$ cat src/rtl/fpc_pkg.sv
// Shared FPC definitions: lane widths, forbidden-pattern check and the golden encode table.
package fpc_pkg;

    localparam int unsigned FPC_CW_W = 5;
    localparam int unsigned FPC_DW   = 4;

    // Data nibble d maps to FPC_ENC[d]; the 16 codewords free of 010/101, in ascending order.
    localparam logic [FPC_CW_W-1:0] FPC_ENC [16] = '{
        5'b00000, 5'b00001, 5'b00011, 5'b00110,
        5'b00111, 5'b01100, 5'b01110, 5'b01111,
        5'b10000, 5'b10001, 5'b10011, 5'b11000,
        5'b11001, 5'b11100, 5'b11110, 5'b11111
    };

    function automatic logic fpc_invalid(input logic [FPC_CW_W-1:0] cw);
        logic bad;
        bad = 1'b0;
        for (int i = 0; i < 3; i++) begin
            if (cw[i +: 3] == 3'b010 || cw[i +: 3] == 3'b101) begin
                bad = 1'b1;
            end
        end
        return bad;
    endfunction

endpackage

$ cat src/rtl/fpc_dec_stream_if.sv
// Input codeword stream and output decoded stream of the FPC bus decoder.
interface fpc_dec_stream_if
    import fpc_pkg::*;
#(
    parameter int unsigned LANES = 8
) ();

    logic                         in_valid;
    logic                         in_ready;
    logic [FPC_CW_W*LANES-1:0]    data_in;
    logic                         out_valid;
    logic                         out_ready;
    logic [FPC_DW*LANES-1:0]      data_out;
    logic [LANES-1:0]             err_lane;

    modport master (
        output in_valid, data_in, out_ready,
        input  in_ready, out_valid, data_out, err_lane
    );

    modport slave (
        input  in_valid, data_in, out_ready,
        output in_ready, out_valid, data_out, err_lane
    );

endinterface

$ cat src/rtl/fpc_dec.sv
// Single-lane 5->4 FPC decoder; codes outside the table pass their low nibble through.
module fpc_dec
    import fpc_pkg::*;
(
    input  logic [FPC_CW_W-1:0] cw,
    output logic [FPC_DW-1:0]   data
);

    always_comb begin
        data = FPC_DW'(cw);
        case (cw)
            5'b00000: data = 4'h0;
            5'b00001: data = 4'h1;
            5'b00011: data = 4'h2;
            5'b00110: data = 4'h3;
            5'b00111: data = 4'h4;
            5'b01100: data = 4'h5;
            5'b01110: data = 4'h6;
            5'b01111: data = 4'h7;
            5'b10000: data = 4'h8;
            5'b10001: data = 4'h9;
            5'b10011: data = 4'hA;
            5'b11000: data = 4'hB;
            5'b11001: data = 4'hC;
            5'b11100: data = 4'hD;
            5'b11110: data = 4'hE;
            5'b11111: data = 4'hF;
            default:  data = FPC_DW'(cw);
        endcase
    end

endmodule

$ cat src/rtl/fpc_dec_stream.sv
// Flow-controlled FPC bus decoder: per-lane decode and error flag, 2-entry output FIFO, error stats.
module fpc_dec_stream
    import fpc_pkg::*;
#(
    parameter int unsigned LANES    = 8,
    parameter int unsigned CNT_W    = 16,
    parameter bit          ERR_ZERO = 1'b0
) (
    input  logic              clk,
    input  logic              rst,
    fpc_dec_stream_if.slave   bus,
    input  logic              clr_err,
    output logic [CNT_W-1:0]  err_cnt,
    output logic              err_sticky
);

    localparam int unsigned DW = FPC_DW * LANES;
    localparam int unsigned EW = DW + LANES;

    logic [DW-1:0]    dec_raw;
    logic [DW-1:0]    dec_data;
    logic [LANES-1:0] dec_err;

    for (genvar k = 0; k < LANES; k++) begin : g_lane
        fpc_dec u_dec (
            .cw   (bus.data_in[k*FPC_CW_W +: FPC_CW_W]),
            .data (dec_raw[k*FPC_DW +: FPC_DW])
        );
        assign dec_err[k] = fpc_invalid(bus.data_in[k*FPC_CW_W +: FPC_CW_W]);
        assign dec_data[k*FPC_DW +: FPC_DW] =
            (ERR_ZERO && dec_err[k]) ? '0 : dec_raw[k*FPC_DW +: FPC_DW];
    end

    logic [1:0]       count_q, count_d;
    logic [EW-1:0]    ent0_q, ent0_d;
    logic [EW-1:0]    ent1_q, ent1_d;
    logic             rdy_q, rdy_d;
    logic             vld_q, vld_d;
    logic [CNT_W-1:0] cnt_q, cnt_d;
    logic             sticky_q, sticky_d;
    logic             push, pop, any_acc;

    assign push    = bus.in_valid & rdy_q;
    assign pop     = vld_q & bus.out_ready;
    assign any_acc = push & (|dec_err);

    // ent0 is the head and drives the outputs directly, so it keeps its value once drained.
    always_comb begin
        count_d  = count_q;
        ent0_d   = ent0_q;
        ent1_d   = ent1_q;
        cnt_d    = cnt_q;
        sticky_d = sticky_q;

        if (pop && count_q == 2'd2) begin
            ent0_d = ent1_q;
        end
        if (push) begin
            if (count_q == 2'd0 || (count_q == 2'd1 && pop)) begin
                ent0_d = {dec_err, dec_data};
            end else begin
                ent1_d = {dec_err, dec_data};
            end
        end
        count_d = count_q + 2'(push) - 2'(pop);

        if (clr_err) begin
            cnt_d    = CNT_W'(any_acc);
            sticky_d = any_acc;
        end else if (any_acc) begin
            if (cnt_q != '1) begin
                cnt_d = cnt_q + CNT_W'(1);
            end
            sticky_d = 1'b1;
        end

        rdy_d = (count_d != 2'd2);
        vld_d = (count_d != 2'd0);
    end

    always_ff @(posedge clk) begin
        if (!rst) begin
            count_q  <= 2'd0;
            ent0_q   <= '0;
            ent1_q   <= '0;
            rdy_q    <= 1'b0;
            vld_q    <= 1'b0;
            cnt_q    <= '0;
            sticky_q <= 1'b0;
        end else begin
            count_q  <= count_d;
            ent0_q   <= ent0_d;
            ent1_q   <= ent1_d;
            rdy_q    <= rdy_d;
            vld_q    <= vld_d;
            cnt_q    <= cnt_d;
            sticky_q <= sticky_d;
        end
    end

    assign bus.in_ready  = rdy_q;
    assign bus.out_valid = vld_q;
    assign bus.data_out  = ent0_q[DW-1:0];
    assign bus.err_lane  = ent0_q[EW-1:DW];
    assign err_cnt       = cnt_q;
    assign err_sticky    = sticky_q;

endmodule
$ cat src/flat_wrapper.sv
// flat-port wrapper written by rule: the top's interface ports become plain ports
module fpc_dec_stream_flat import fpc_pkg::*;
#(
    parameter int unsigned LANES    = 8,
    parameter int unsigned CNT_W    = 16,
    parameter bit          ERR_ZERO = 1'b0
)
  (clk, rst, clr_err, err_cnt, err_sticky, bus_in_valid, bus_data_in, bus_out_ready, bus_in_ready, bus_out_valid, bus_data_out, bus_err_lane);
  fpc_dec_stream_if #(.LANES(LANES)) bus_i ();
  input  logic clk;
  input  logic rst;
  input  logic clr_err;
  output logic [CNT_W-1:0] err_cnt;
  output logic err_sticky;
  input wire logic [$bits(bus_i.in_valid)-1:0] bus_in_valid;
  input wire logic [$bits(bus_i.data_in)-1:0] bus_data_in;
  input wire logic [$bits(bus_i.out_ready)-1:0] bus_out_ready;
  output wire logic [$bits(bus_i.in_ready)-1:0] bus_in_ready;
  output wire logic [$bits(bus_i.out_valid)-1:0] bus_out_valid;
  output wire logic [$bits(bus_i.data_out)-1:0] bus_data_out;
  output wire logic [$bits(bus_i.err_lane)-1:0] bus_err_lane;
  assign bus_i.in_valid = bus_in_valid;
  assign bus_i.data_in = bus_data_in;
  assign bus_i.out_ready = bus_out_ready;
  assign bus_in_ready = bus_i.in_ready;
  assign bus_out_valid = bus_i.out_valid;
  assign bus_data_out = bus_i.data_out;
  assign bus_err_lane = bus_i.err_lane;
  fpc_dec_stream #(.LANES(LANES), .CNT_W(CNT_W), .ERR_ZERO(ERR_ZERO)) u_core (.clk(clk), .rst(rst), .bus(bus_i), .clr_err(clr_err), .err_cnt(err_cnt), .err_sticky(err_sticky));
endmodule
$ cat config.mk
export PLATFORM = ihp-sg13g2
export DESIGN_NAME = fpc_dec_stream_flat
export DESIGN_NICKNAME = d
export VERILOG_FILES = /design/src/rtl/fpc_pkg.sv /design/src/rtl/fpc_dec_stream_if.sv /design/src/rtl/fpc_dec.sv /design/src/rtl/fpc_dec_stream.sv /design/src/flat_wrapper.sv
export SDC_FILE = /design/constraint.sdc
export NUM_CORES = 1
export LEC_CHECK = 0
export BUFFER_PORTS_ARGS = -buffer_cell sg13g2_buf_2
export CORE_MARGIN = 25
export CORE_UTILIZATION = 36
export CTS_BUF_LIST = sg13g2_buf_4
export DETAILED_ROUTE_END_ITERATION = 8
export PLACE_DENSITY_LB_ADDON = 0.15
export SYNTH_ARGS = -nofsm -noshare
export SYNTH_HDL_FRONTEND = slang
export SYNTH_HIERARCHICAL = 1
export SYNTH_SLANG_ARGS = --single-unit
$ cat constraint.sdc
create_clock -name clk -period 1.2 [get_ports clk]
set_input_delay 0 -clock clk [delete_from_list [all_inputs] [get_ports clk]]
set_output_delay 0 -clock clk [all_outputs]
set_load 0.05 [all_outputs]
**After elaboration in Yosys (flattened, before gate mapping)**

Index checks and enable logic that the tools add are counted.

- Bits in registers: 101
- Bits of input ports: 45
- Output and inout port bits: 59
- Word-level logic and storage cells: 272

- $add $sub $neg: 3
- Equal/unequal tests: 172
- Multiplexer cells: 40
- Bitwise operators: 5
- Reduce and logical (&&, ||, !) cells: 44

Operators with widths:

| operator | number |
|---|---|
| $pmux W4 S16 | 8 |
| $eq A5 B5 Y1 const B | 64 |
| $eq A5 B4 Y1 const B | 24 |
| $mux W40 | 3 |
| $eq A5 B3 Y1 const B | 16 |
| $eq A3 B2 Y1 const B | 24 |
| $eq A3 B3 Y1 const B | 24 |
| $eq A5 B1 Y1 const B | 8 |
| $eq A5 B2 Y1 const B | 8 |
| $logic_not A5 Y1 | 8 |
| $mux W1 | 29 |
| $logic_or A1 B1 Y1 | 25 |
| $add A16 B1 Y16 const B | 1 |
| $ne A16 B16 Y1 const B | 1 |
| $reduce_or A8 Y1 | 1 |
| $reduce_and A2 Y1 | 3 |
| $reduce_bool A2 Y1 | 3 |
| $and A1 B1 Y1 | 3 |
| $add A2 B1 Y2 | 1 |
| $eq A2 B1 Y1 const B | 1 |
| $eq A2 B2 Y1 const B | 1 |
| $logic_and A1 B1 Y1 | 2 |
| $logic_not A2 Y1 | 1 |
| $ne A2 B2 Y1 const B | 1 |
| other kinds (3) | 4 |

**Depth between registers and ports, before layout**

Gate-level depths: netlist of the first run.

- Depth after elaboration: 9
- Gate-level depth with buffers: 8
- Depth with buffers taken out: 6

**By module**

The synthesis of the first run kept the hierarchy.

By module, submodules not included:

| module | times used | cells each | area each (um^2) | seq. area each (um^2) |
|---|---|---|---|---|
| fpc_dec_stream | 1 | 613 | 9,695.9 | 4,947.9 |
| fpc_dec | 8 | 21 | 199.6 | 0.0 |

**Least setup slack after synthesis of the first run**

No wires, ideal clock.

- Kind: flip-flop to flip-flop
- Start: reg u_core.cnt_q[0] (netlist: u_core/err_cnt[0])
- End: reg u_core.cnt_q[12] (netlist: u_core/err_cnt[12])
- Library setup time: 0.117 ns
- Arrival time: 1.326 ns
- Required time: 1.083 ns
- Slack: -0.243 ns
- Stages on the path, launching flop included: 9
- Clock period less this slack: 1.443 ns
- Cells stage by stage: dfrbpq_1 > and4_1 > buf_8 > and3_2 > and2_2 > buf_8 > nand4_1 > or4_1 > nand2_1

- Word-level cells in the longest chain between the ends: 2

RTL lines:

| what | RTL line | text |
|---|---|---|
| start: declaration | fpc_dec_stream.sv:39 | `logic [CNT_W-1:0] cnt_q, cnt_d;` |
| start signal: assignment | fpc_dec_stream.sv:96 | `cnt_q <= cnt_d;` |
| parallel branches: the longest is 2 deep, another holds $add A16 B1 Y16 | - |  |

Several ways; the timed one is not identified.
A chain may end at the register's enable or synchronous reset.

**Worst setup path in the final report of the first run**

- Start: in bus_data_in[2]
- End: reg u_core.cnt_q[3] (netlist: u_core/err_cnt[3])

- Word-level cells in the longest chain between the ends: 8

RTL lines:

| what | RTL line | text |
|---|---|---|
| start: declaration | flat_wrapper.sv:16 | `input wire logic [$bits(bus_i.data_in)-1:0] bus_data_in;` |
| $eq A3 B2 Y1 / $eq A3 B3 Y1 (equally long branches) | fpc_pkg.sv:19 | `if (cw[i +: 3] == 3'b010 \|\| cw[i +: 3] == 3'b101) begin` |
| $logic_or A1 B1 Y1 | fpc_pkg.sv:19 |  |
| $mux W1 (2 in series) | fpc_pkg.sv:19 |  |
| $mux W1 (*) | fpc_pkg.sv:19 |  |
| $reduce_or A8 Y1 (*) | fpc_dec_stream.sv:45 | `assign any_acc = push & (\|dec_err);` |
| $and A1 B1 Y1 (*) | fpc_dec_stream.sv:45 |  |
| $reduce_and A2 Y1 (no line) (*) | - |  |

Every way passes the cells marked *; elsewhere a longest branch is shown, timed or not.

==> metrics.cfg, run 1 <==
[timing]
rsz0062_at_grt = no
drv_slew = 0
min_period_ns = 1.14
hold_viol = 0
max_freq_mhz = 874
worstMarginPinSlew_ns = 0.283
slew_headroom_pct = 88.7
drv_fanout = 1
fin_skew_ns = 0.00401
setup_viol = 0
period_share_pct = 95.4
hold_slack_ns = 0.0201

[power_and_ir_drop]
leakage_nw = 1070
powerDensity_nw_per_um2 = 638
vdd_drop_max_v = 0.0124
power_mw = 9.21

[die]
tap_cells = 0
io_pins = 104
die_width_um = 227
die-area_um2 = 51600
row_count = 46
die_h_um = 227
coreArea_um2 = 30700
initial_core_util_pct = 36.8

[setup_path]
cp_common_cell = buf_2
worstSetupStartpoint = bus_data_in[2]
critPathMaxStageDelay_ns = 0.36
critPathSlowestCell = dlygate4sd3_1
r2r-start = u_core/err_cnt[3]
crit_family = buffers and inverters
crit_path_end_kind = flip-flop
cp_num_buf_inv = 5
arrival_ns = 1.34
critPathKind = in2reg
start_kind = primary input
cp_max_fo = 8
cp.required_ns = 1.40
path_cells = dlygate4sd3_1 -> buf_2 -> a221oi_1 -> nor4_2 -> buf_2 -> and4_1 -> buf_8 -> buf_1 -> nor3_2 -> mux2_1

[clock_tree]
clock-sinks = 101
clockBufferDepth = 2
cts-buffers-inserted = 17
ctsRootBufferMaster = buf_4
clkTransAtPathRegs_ns = 0.05
cts_tree = built
clk-insertion-delay-late_ns = 0.30
cts-htree-levels = 4

[worst_hold_path]
holdCritPathClass = in2reg
hold_start = bus_data_in[32]

[placed_design]
hpwl_um = 20200
io_buffers = 103
gp_congestion = 0.521
placed_cells = 1064

[detailed_routing]
wl_um = 25400
wire_per_inst_um = 23.0
vias = 6190
dr.pass1.iters = 4
ant_nets = 0
drt_iter0_markers = 263
drt-vias-per-instance = 5.61
remaining_drc_errors = 0

[cells_and_area]
diodes = 0
final_nets = 1140
area_delta_synth_final_pct = 27.8
drive_gt1_share_pct = 19.1
final_cell_mix = 122 x buf_2, 101 x tiehi, 96 x a21oi_1, 93 x dfrbpq_1
finalNonFillerCells = 1104
final_common_cell = buf_2

[global_routing]
metal4_usage_pct = 0
grt_usage_pct = 6.56
grt.busiest_layer = Metal2
grt_pass1_vias = 6421
grt_pass1_wl_um = 40100
grt_max_degree = 17
use_metal3_pct = 10.8
use_metal2_pct = 16.0
grt-ovfl-total = 0
antenna_found_initial = 0

[synth]
ys_seq_area_share_pct = 43.8
syn-instance-count = 781
yosys_warnings = 12
ys_seq_elements = 101
syn_area_per_cell_um2 = 14.5
synthDistinctLibCells = 33
syn-cell-area_um2 = 11300

[run_status]
outcome = complete, but fails checks
violations = max-fanout violations

[run]
drv_cap = 0

==> worst paths after layout <==
path | to | slack (ns) | cells after the start
max reg2reg | u_core/err_cnt[12] | 0.06 | 6
min | u_core/ent1_q[26] | 0.02 | 5
max | u_core/err_cnt[3] | 0.06 | 10
min reg2reg | u_core/ent0_q[34] | 0.30 | 2
==> through the flow <==
step | TNS (ns) | util (%) | instance area [µm²] | setup slack, ns
4_1_cts | 0 | 46.5 | 14300 | 0.000648
3_5_place_dp | -2.74 | 45.2 | 13900 | -0.192
6_report | 0 | 47.0 | 14400 | 0.0555
2_1_floorplan | -0.730 | - | 12000 | -0.129
5_1_grt | 0 | 47.0 | 14400 | 0.000211
3_3_place_gp | -2.49 | 45.2 | 13900 | -0.165
==> per-layer routing <==
layer	wire length, µm	part of all wire, %	vias up
Metal4	168	0.66	0
Metal5	0	0	-
Metal2	13900	55	2727
Metal3	11300	45	54
Metal1	-	-	3409
==> worst register-to-register path, stage by stage (launching register included) <==
cell and delay (ns):
dfrbpq_2 0.20, and4_1 0.18, and3_2 0.17, and2_2 0.13
nand4_1 0.12, or4_1 0.18, nand2_1 0.04
==> state kept, by name (all words and copies together), names as in the netlist <==
name                  cells
u_core/err_cnt           16
u_core/bus.in_ready       1
u_core/err_sticky         1
u_core/bus.out_valid      1
u_core/ent0_q            40
u_core/count_q            2
u_core/ent1_q            40
==> logic make-up after synthesis <==
kind of cell,count (synthesis),share of synthesized area [%]
flops,101,43.8
simple gates,303,23.7
mux,2,0.321
other cells,1,0.0643
xor+xnor,11,1.41
compound gates,257,23.9
buf+inv,106,6.76
==> cell usage after synthesis, drive strengths merged <==
cell type	n	share of area (%)
dfrbpq	101	44
a21oi	96	7.7
o21ai	87	7.0
nand2	66	4.3
a221oi	65	8.4
inv	54	2.6
nor2	54	3.5
buf	52	4.2
nor3	36	2.9
nor2b	33	2.7
nand2b	25	2.0
or2	24	2.2
and2	19	1.7
nand3	18	1.4
xnor2	11	1.4
or3	10	1.1
a22oi	8	0.77
nand4	7	0.67
and4	4	0.51
nor4	4	0.39
and3	2	0.22
mux2	2	0.32
a21o	1	0.11
or4	1	0.13
tiehi	1	0.064
==> repair_timing <==
item	in CTS	in global routing
endpoints found under the setup margin	1	57
cloned	0	0
pin swaps	0	7
gates resized for setup	1	19
hold buffers	7	1
setup buffers	0	4
endpoints found under the hold margin	12	1
==> area by class of cell <==
class	instances	area, µm²
fill	1936	16300
multi-input combinational	573	5610
sequential	101	4960
timing repair buffer	247	2530
tie	101	733
inverter	54	294
clock buffer	17	247
clock inverter	11	59.9
==> report_power, final <==
group,internal (mW),switching (mW),total [mW]
sequential,5.06,0.136,5.20
combinational,1.08,1.62,2.69
clock,0.546,0.770,1.32
total,6.69,2.52,9.21
Note: power is estimated with default switching activity, not from simulation.
==> run 2, diff against run 1 <==
Settings changed: CORE_UTILIZATION 36 to 53.
==> run 2 against run 1 <==
- the flow still finishes with violations (max-fanout violations)
- final area down 2.3%
- die area down 26%
- register-to-register slack worse by 0.05 ns
- clock power about the same
- via count up 5.6%
- largest cell class unchanged
- critical path depth down 4
- setup slack worse by 0.046 ns
- non-clock buffer count up 2
==> metrics.cfg, run 2 (synthesized netlist as in run 1, its figures left out) <==
[setup_path]
path_cells = and4_1 -> and3_2 -> and2_2 -> nand4_1 -> or4_1 -> nand2_1
critPathKind = reg2reg
cp_max_fo = 5  ; -3
arrival_ns = 1.38  ; +0.04 ns
start_kind = flip-flop
rr_worst_depth = 6  ; unchanged
r2r_slack_ns = 0.01  ; -0.05 ns
crit_path_end_kind = flip-flop
cp.required_ns = 1.39  ; about the same
critPathMaxStageDelay_ns = 0.23  ; -0.13 ns
critPathSlowestCell = or4_1

[timing]
hold_slack_ns = 0.0437  ; +0.0236 ns
period_share_pct = 99.2  ; +3.8 points
hold_viol = 0  ; unchanged
drv_fanout = 1  ; unchanged
rsz0062_at_grt = yes
final.setup.tns_ns = 0  ; unchanged
fin_skew_ns = 0.0103  ; +0.00629 ns
setup_viol = 0  ; unchanged
slew_headroom_pct = 88.6  ; -0.098 points
max_freq_mhz = 840  ; -3.9%
worstMarginPinSlew_ns = 0.286  ; +0.00245 ns
min_period_ns = 1.19  ; +0.0459 ns
drv_slew = 0  ; unchanged

[detailed_routing]
drt-vias-per-instance = 5.89  ; +5.1%
metal2_length_um = 13800  ; -0.41%
dr_wl_metal4_um = 813  ; +380%
vias = 6538  ; +5.6%
drt_iter0_markers = 461  ; +75%
wire_per_inst_um = 22.9  ; -0.31%
remaining_drc_errors = 0  ; unchanged
wl_metal3_um = 10800  ; -4.7%
ant_nets = 0  ; unchanged
dr.pass1.iters = 5  ; +1
wl_um = 25400  ; +0.23%

[run_status]
violations = max-fanout violations
outcome = complete, but fails checks

[clock_tree]
clock-sinks = 101  ; unchanged
cts_tree = built
clockBufferDepth = 2  ; unchanged
cts-buffers-inserted = 17  ; unchanged
clkTransAtPathRegs_ns = 0.05  ; about the same
cts-htree-levels = 4  ; unchanged
ctsRootBufferMaster = buf_4
clk-insertion-delay-late_ns = 0.31  ; about the same

[die]
coreArea_um2 = 20900  ; -32%
tap_cells = 0  ; unchanged
initial_core_util_pct = 54.1  ; +17 points
io_pins = 104  ; unchanged
row_count = 38  ; -17%
die_h_um = 196  ; -14%
die_width_um = 196  ; -14%
die-area_um2 = 38400  ; -26%

[power_and_ir_drop]
power_mw = 9.05  ; -1.7%
vdd_drop_max_v = 0.00814  ; -35%
leakage_nw = 484  ; -55%
powerDensity_nw_per_um2 = 641  ; +0.54%

[global_routing]
grt-ovfl-total = 0  ; unchanged
grt_usage_pct = 8.76  ; +2.2 points
grt_pass1_wl_um = 40500  ; +1.1%
grt_max_degree = 17  ; unchanged
grt_pass1_vias = 6401  ; -0.31%
antenna_found_initial = 0  ; unchanged

[worst_hold_path]
whs_path_depth = 4  ; -1
holdCritPathClass = in2reg

[run]
drv_cap = 0  ; unchanged

[placed_design]
io_buffers = 103  ; unchanged
hpwl_um = 20500  ; +1.5%
gp_congestion = 0.548  ; +5.2%

[cells_and_area]
area_delta_synth_final_pct = 24.9
final_cell_mix = 129 x buf_2, 107 x buf_1, 101 x tiehi, 95 x a21oi_1, 92 x dfrbpq_1
final_nets = 1142  ; +0.18%
diodes = 0  ; unchanged
postLayoutCoreUtil_pct = 67.5  ; +21 points
drive_gt1_share_pct = 18.1  ; -1.0 points
final_common_cell = buf_2

## run 2: metal layers
metal,global-route usage (%),vias to the layer above,share of wire [%]
Metal2,22.3,2954,54
Metal1,-,3418,-
Metal4,0.206,2,3.2
Metal3,13.6,164,42
Metal5,0,-,0.0039
## run 2: layout make-up
class / instances / area (µm²)
clock buffer: 17 / 247
tie: 101 / 733
inverter: 54 / 296
multi-input combinational: 573 / 5600
fill: 1103 / 6780
sequential: 101 / 4960
clock inverter: 15 / 81.6
timing repair buffer: 249 / 2180
## run 2: where the power goes
group	switching, mW	total [mW]	internal, mW
Combinational	1.61	2.51	0.903
Clock	0.774	1.33	0.557
Sequential	0.143	5.20	5.06
## run 2: worst paths after layout
| kind | end | start |
|---|---|---|
| max | u_core/err_cnt[12] | u_core/err_cnt[4] |
| min | u_core/ent1_q[3] | bus_data_in[2] |
| max reg2reg | u_core/err_cnt[12] | u_core/err_cnt[4] |
| min reg2reg | u_core/ent1_q[8] | u_core/ent1_q[8] |
## run 2: per-stage QoR
step,setup WS [ns],cell area (µm²),std cells
after global placement,-0.0826,13600,1065
after global routing,-0.0829,14100,1110
after CTS,0.0111,14000,1099
after floorplan,-0.129,12000,881
final,0.00953,14100,1110
after detailed placement,-0.150,13600,1065
## run 2: timing repair
action / CTS / global route
endpoints found under the setup margin: 10 / 57
endpoints found under the hold margin: 8 / 0
pin swaps: 1 / 11
setup buffers: 0 / 11
hold buffers: 2 / 0
gates resized for setup: 3 / 22
## run 2: worst max-delay path: cells and delay by family (launching register included)
kind             cells  cell delay [ns]
and+or+nand+nor      6             0.88
DFF                  1             0.19
==> run 3, diff against run 2 <==
Clock period 1.2 ns to 1 ns, I/O delays scaled along.
==> run 3 against run 2 <==
- the flow finishes with violations (max-fanout violations, negative setup slack)
- worst hold slack worse by 0.0023 ns
- setup slack got worse by 0.22 ns
- fmax decreased by 1.6%
- flip-flop and latch count did not move
- clock power increased by 18%
- first-iteration DRC count grew 41%
- count of clock-buffer cells in the layout did not move
- routed wire length rose by 9.2%
- non-clock buffer count is 35 higher
- register-to-register slack lost 0.22 ns
- final area rose by 15%
- largest cell class unchanged
- largest power group unchanged
==> metrics.cfg, run 3 (synthesized netlist as in run 1, its figures left out) <==
[run_status]
outcome = complete, but fails checks
violations = max-fanout violations, negative setup slack

[run]
drv_cap = 0  ; unchanged

[timing]
setup_slack_ns = -0.210  ; -0.219 ns
worstMarginPinSlew_ns = 0.361  ; +0.0754 ns
slew_headroom_pct = 85.6  ; -3.0 points
hold_slack_ns = 0.0414  ; -0.00230 ns
hold_viol = 0  ; unchanged
drv_fanout = 1  ; unchanged
period_share_pct = 121  ; +22 points
drv_slew = 0  ; unchanged
max_freq_mhz = 827  ; -1.6%
setup_viol = 51  ; +51
fin_skew_ns = 0.00866  ; -0.00164 ns
min_period_ns = 1.21  ; +0.0193 ns
rsz0062_at_grt = yes

[detailed_routing]
drt_iter0_markers = 650  ; +41%
dr.pass1.iters = 4  ; -1
remaining_drc_errors = 0  ; unchanged
drt-vias-per-instance = 6.06  ; +2.8%
wire_per_inst_um = 24.3  ; +6.2%
dr_wl_metal4_um = 1600  ; +96%
wl_um = 27800  ; +9.2%
wl_metal3_um = 11100  ; +3.1%
ant_nets = 0  ; unchanged
metal2_length_um = 15000  ; +8.8%
vias = 6912  ; +5.7%

[setup_path]
cp_max_fo = 5  ; unchanged
start_kind = flip-flop
arrival_ns = 1.38  ; about the same
critPathKind = reg2reg
rr_worst_depth = 7  ; +1
crit_path_end_kind = flip-flop
cp.required_ns = 1.17  ; -0.22 ns

[cells_and_area]
final_nets = 1177  ; +3.1%
area_delta_synth_final_pct = 43.2
postLayoutCoreUtil_pct = 77.4  ; +9.9 points
final_area_um2 = 16200  ; +15%
finalNonFillerCells = 1141  ; +2.8%
final_common_cell = buf_2
drive_gt1_share_pct = 34.1  ; +16 points
fill_cells = 878  ; -20%
diodes = 0  ; unchanged
final_cell_mix = 125 x buf_2, 101 x tiehi, 94 x buf_1, 90 x dfrbpq_1, 87 x o21ai_1

[worst_hold_path]
whs_path_depth = 4  ; unchanged
holdCritPathClass = in2reg

[clock_tree]
cts-htree-levels = 4  ; unchanged
clockBufferDepth = 2  ; unchanged
clock-sinks = 101  ; unchanged
ctsRootBufferMaster = buf_4
cts-buffers-inserted = 17  ; unchanged
clk-insertion-delay-late_ns = 0.30  ; about the same
cts_tree = built
clkTransAtPathRegs_ns = 0.05  ; about the same

[placed_design]
placed_cells = 1093  ; +2.6%
hpwl_um = 20900  ; +1.5%
io_buffers = 103  ; unchanged
dpl_cell_area_um2 = 14200  ; +4.6%
gp_congestion = 0.548  ; about the same

[die]
io_pins = 104  ; unchanged
tap_cells = 0  ; unchanged
die_width_um = 196  ; unchanged
die-area_um2 = 38400  ; unchanged
coreArea_um2 = 20900  ; unchanged
row_count = 38  ; unchanged
initial_core_util_pct = 54.1  ; unchanged
die_h_um = 196  ; unchanged

[global_routing]
metal4_usage_pct = 0.503  ; +0.30 points
use_metal2_pct = 23.0  ; +0.79 points
grt.busiest_layer = Metal2
grt-ovfl-total = 0  ; unchanged
use_metal3_pct = 12.9  ; -0.63 points
grt_pass1_vias = 6484  ; +1.3%
grt_max_degree = 17  ; unchanged
antenna_found_initial = 0  ; unchanged
grt_usage_pct = 8.82  ; +0.060 points
grt_pass1_wl_um = 40900  ; +0.91%

[power_and_ir_drop]
powerDensity_nw_per_um2 = 762  ; +19%
vdd_drop_max_v = 0.00668  ; -18%
leakage_nw = 432  ; -11%

run 3: changes by cell type in the layout (fill, tap and decap cells not counted), moves of 13 or more:
cell / delta
a21oi_2: +48
buf_1: -13
nand2_2: +49
buf_16: +18
nand2_1: -49
buf_8: +31
a21oi_1: -48
nor2_1: -32
nor2_2: +32
run 3: power breakdown:
group	switching, mW	internal [mW]
registers	0.181	6.09
logic	2.31	2.18
clock network	0.914	0.656
run 3: per-layer routing:
metal / share of wire (%) / vias to the layer above
Metal1: - / 3483
Metal2: 54 / 3110
Metal3: 40 / 317
Metal4: 5.7 / 2
Metal5: 0.0072 / -
run 3: worst max-delay path: stages, from the launching register on:
cell      delay (ns)
dfrbpq_2        0.19
and4_1          0.18
and3_2          0.16
and2_2          0.13
nand3_1         0.11
buf_1           0.09
or3_1           0.14
a21oi_2         0.08
run 3: area by class of cell:
class / instances / area [µm²] / area share, %
clock buffer: 17 / 247 / 1.53
clock inverter: 11 / 59.9 / 0.370
inverter: 54 / 294 / 1.82
multi-input combinational: 573 / 6220 / 38.5
sequential: 101 / 4970 / 30.7
tie: 101 / 733 / 4.53
timing repair buffer: 284 / 3650 / 22.6
run 3: metrics by stage:
stage / power [mW] / TNS [ns] / setup WS, ns
after CTS: 11.4 / -1.68 / -0.153
final: 12.3 / -2.95 / -0.210
after floorplan: 8.38 / -3.82 / -0.329
after detailed placement: 9.56 / -9.99 / -0.293
after global routing: 12.8 / -9.73 / -0.277
after global placement: 9.47 / -6.89 / -0.219
run 3: path summary, 6_finish.rpt:
path	startpoint	end	slack (ns)
worst max-delay path	u_core/err_cnt[4]	u_core/err_cnt[10]	-0.21
worst min-delay path	bus_in_valid	u_core/bus.in_ready	0.04
worst max register to register	u_core/err_cnt[4]	u_core/err_cnt[10]	-0.21
worst min register to register	u_core/ent0_q[35]	u_core/ent0_q[35]	0.31
run 3: timing repair:
action,4_1_cts,5_1_grt
hold buffers,2,1
gates cloned,0,0
setup buffers,5,13
resized for setup,26,184
pin swaps,14,54
setup endpoints to repair,95,98
endpoints found under the hold margin,5,2
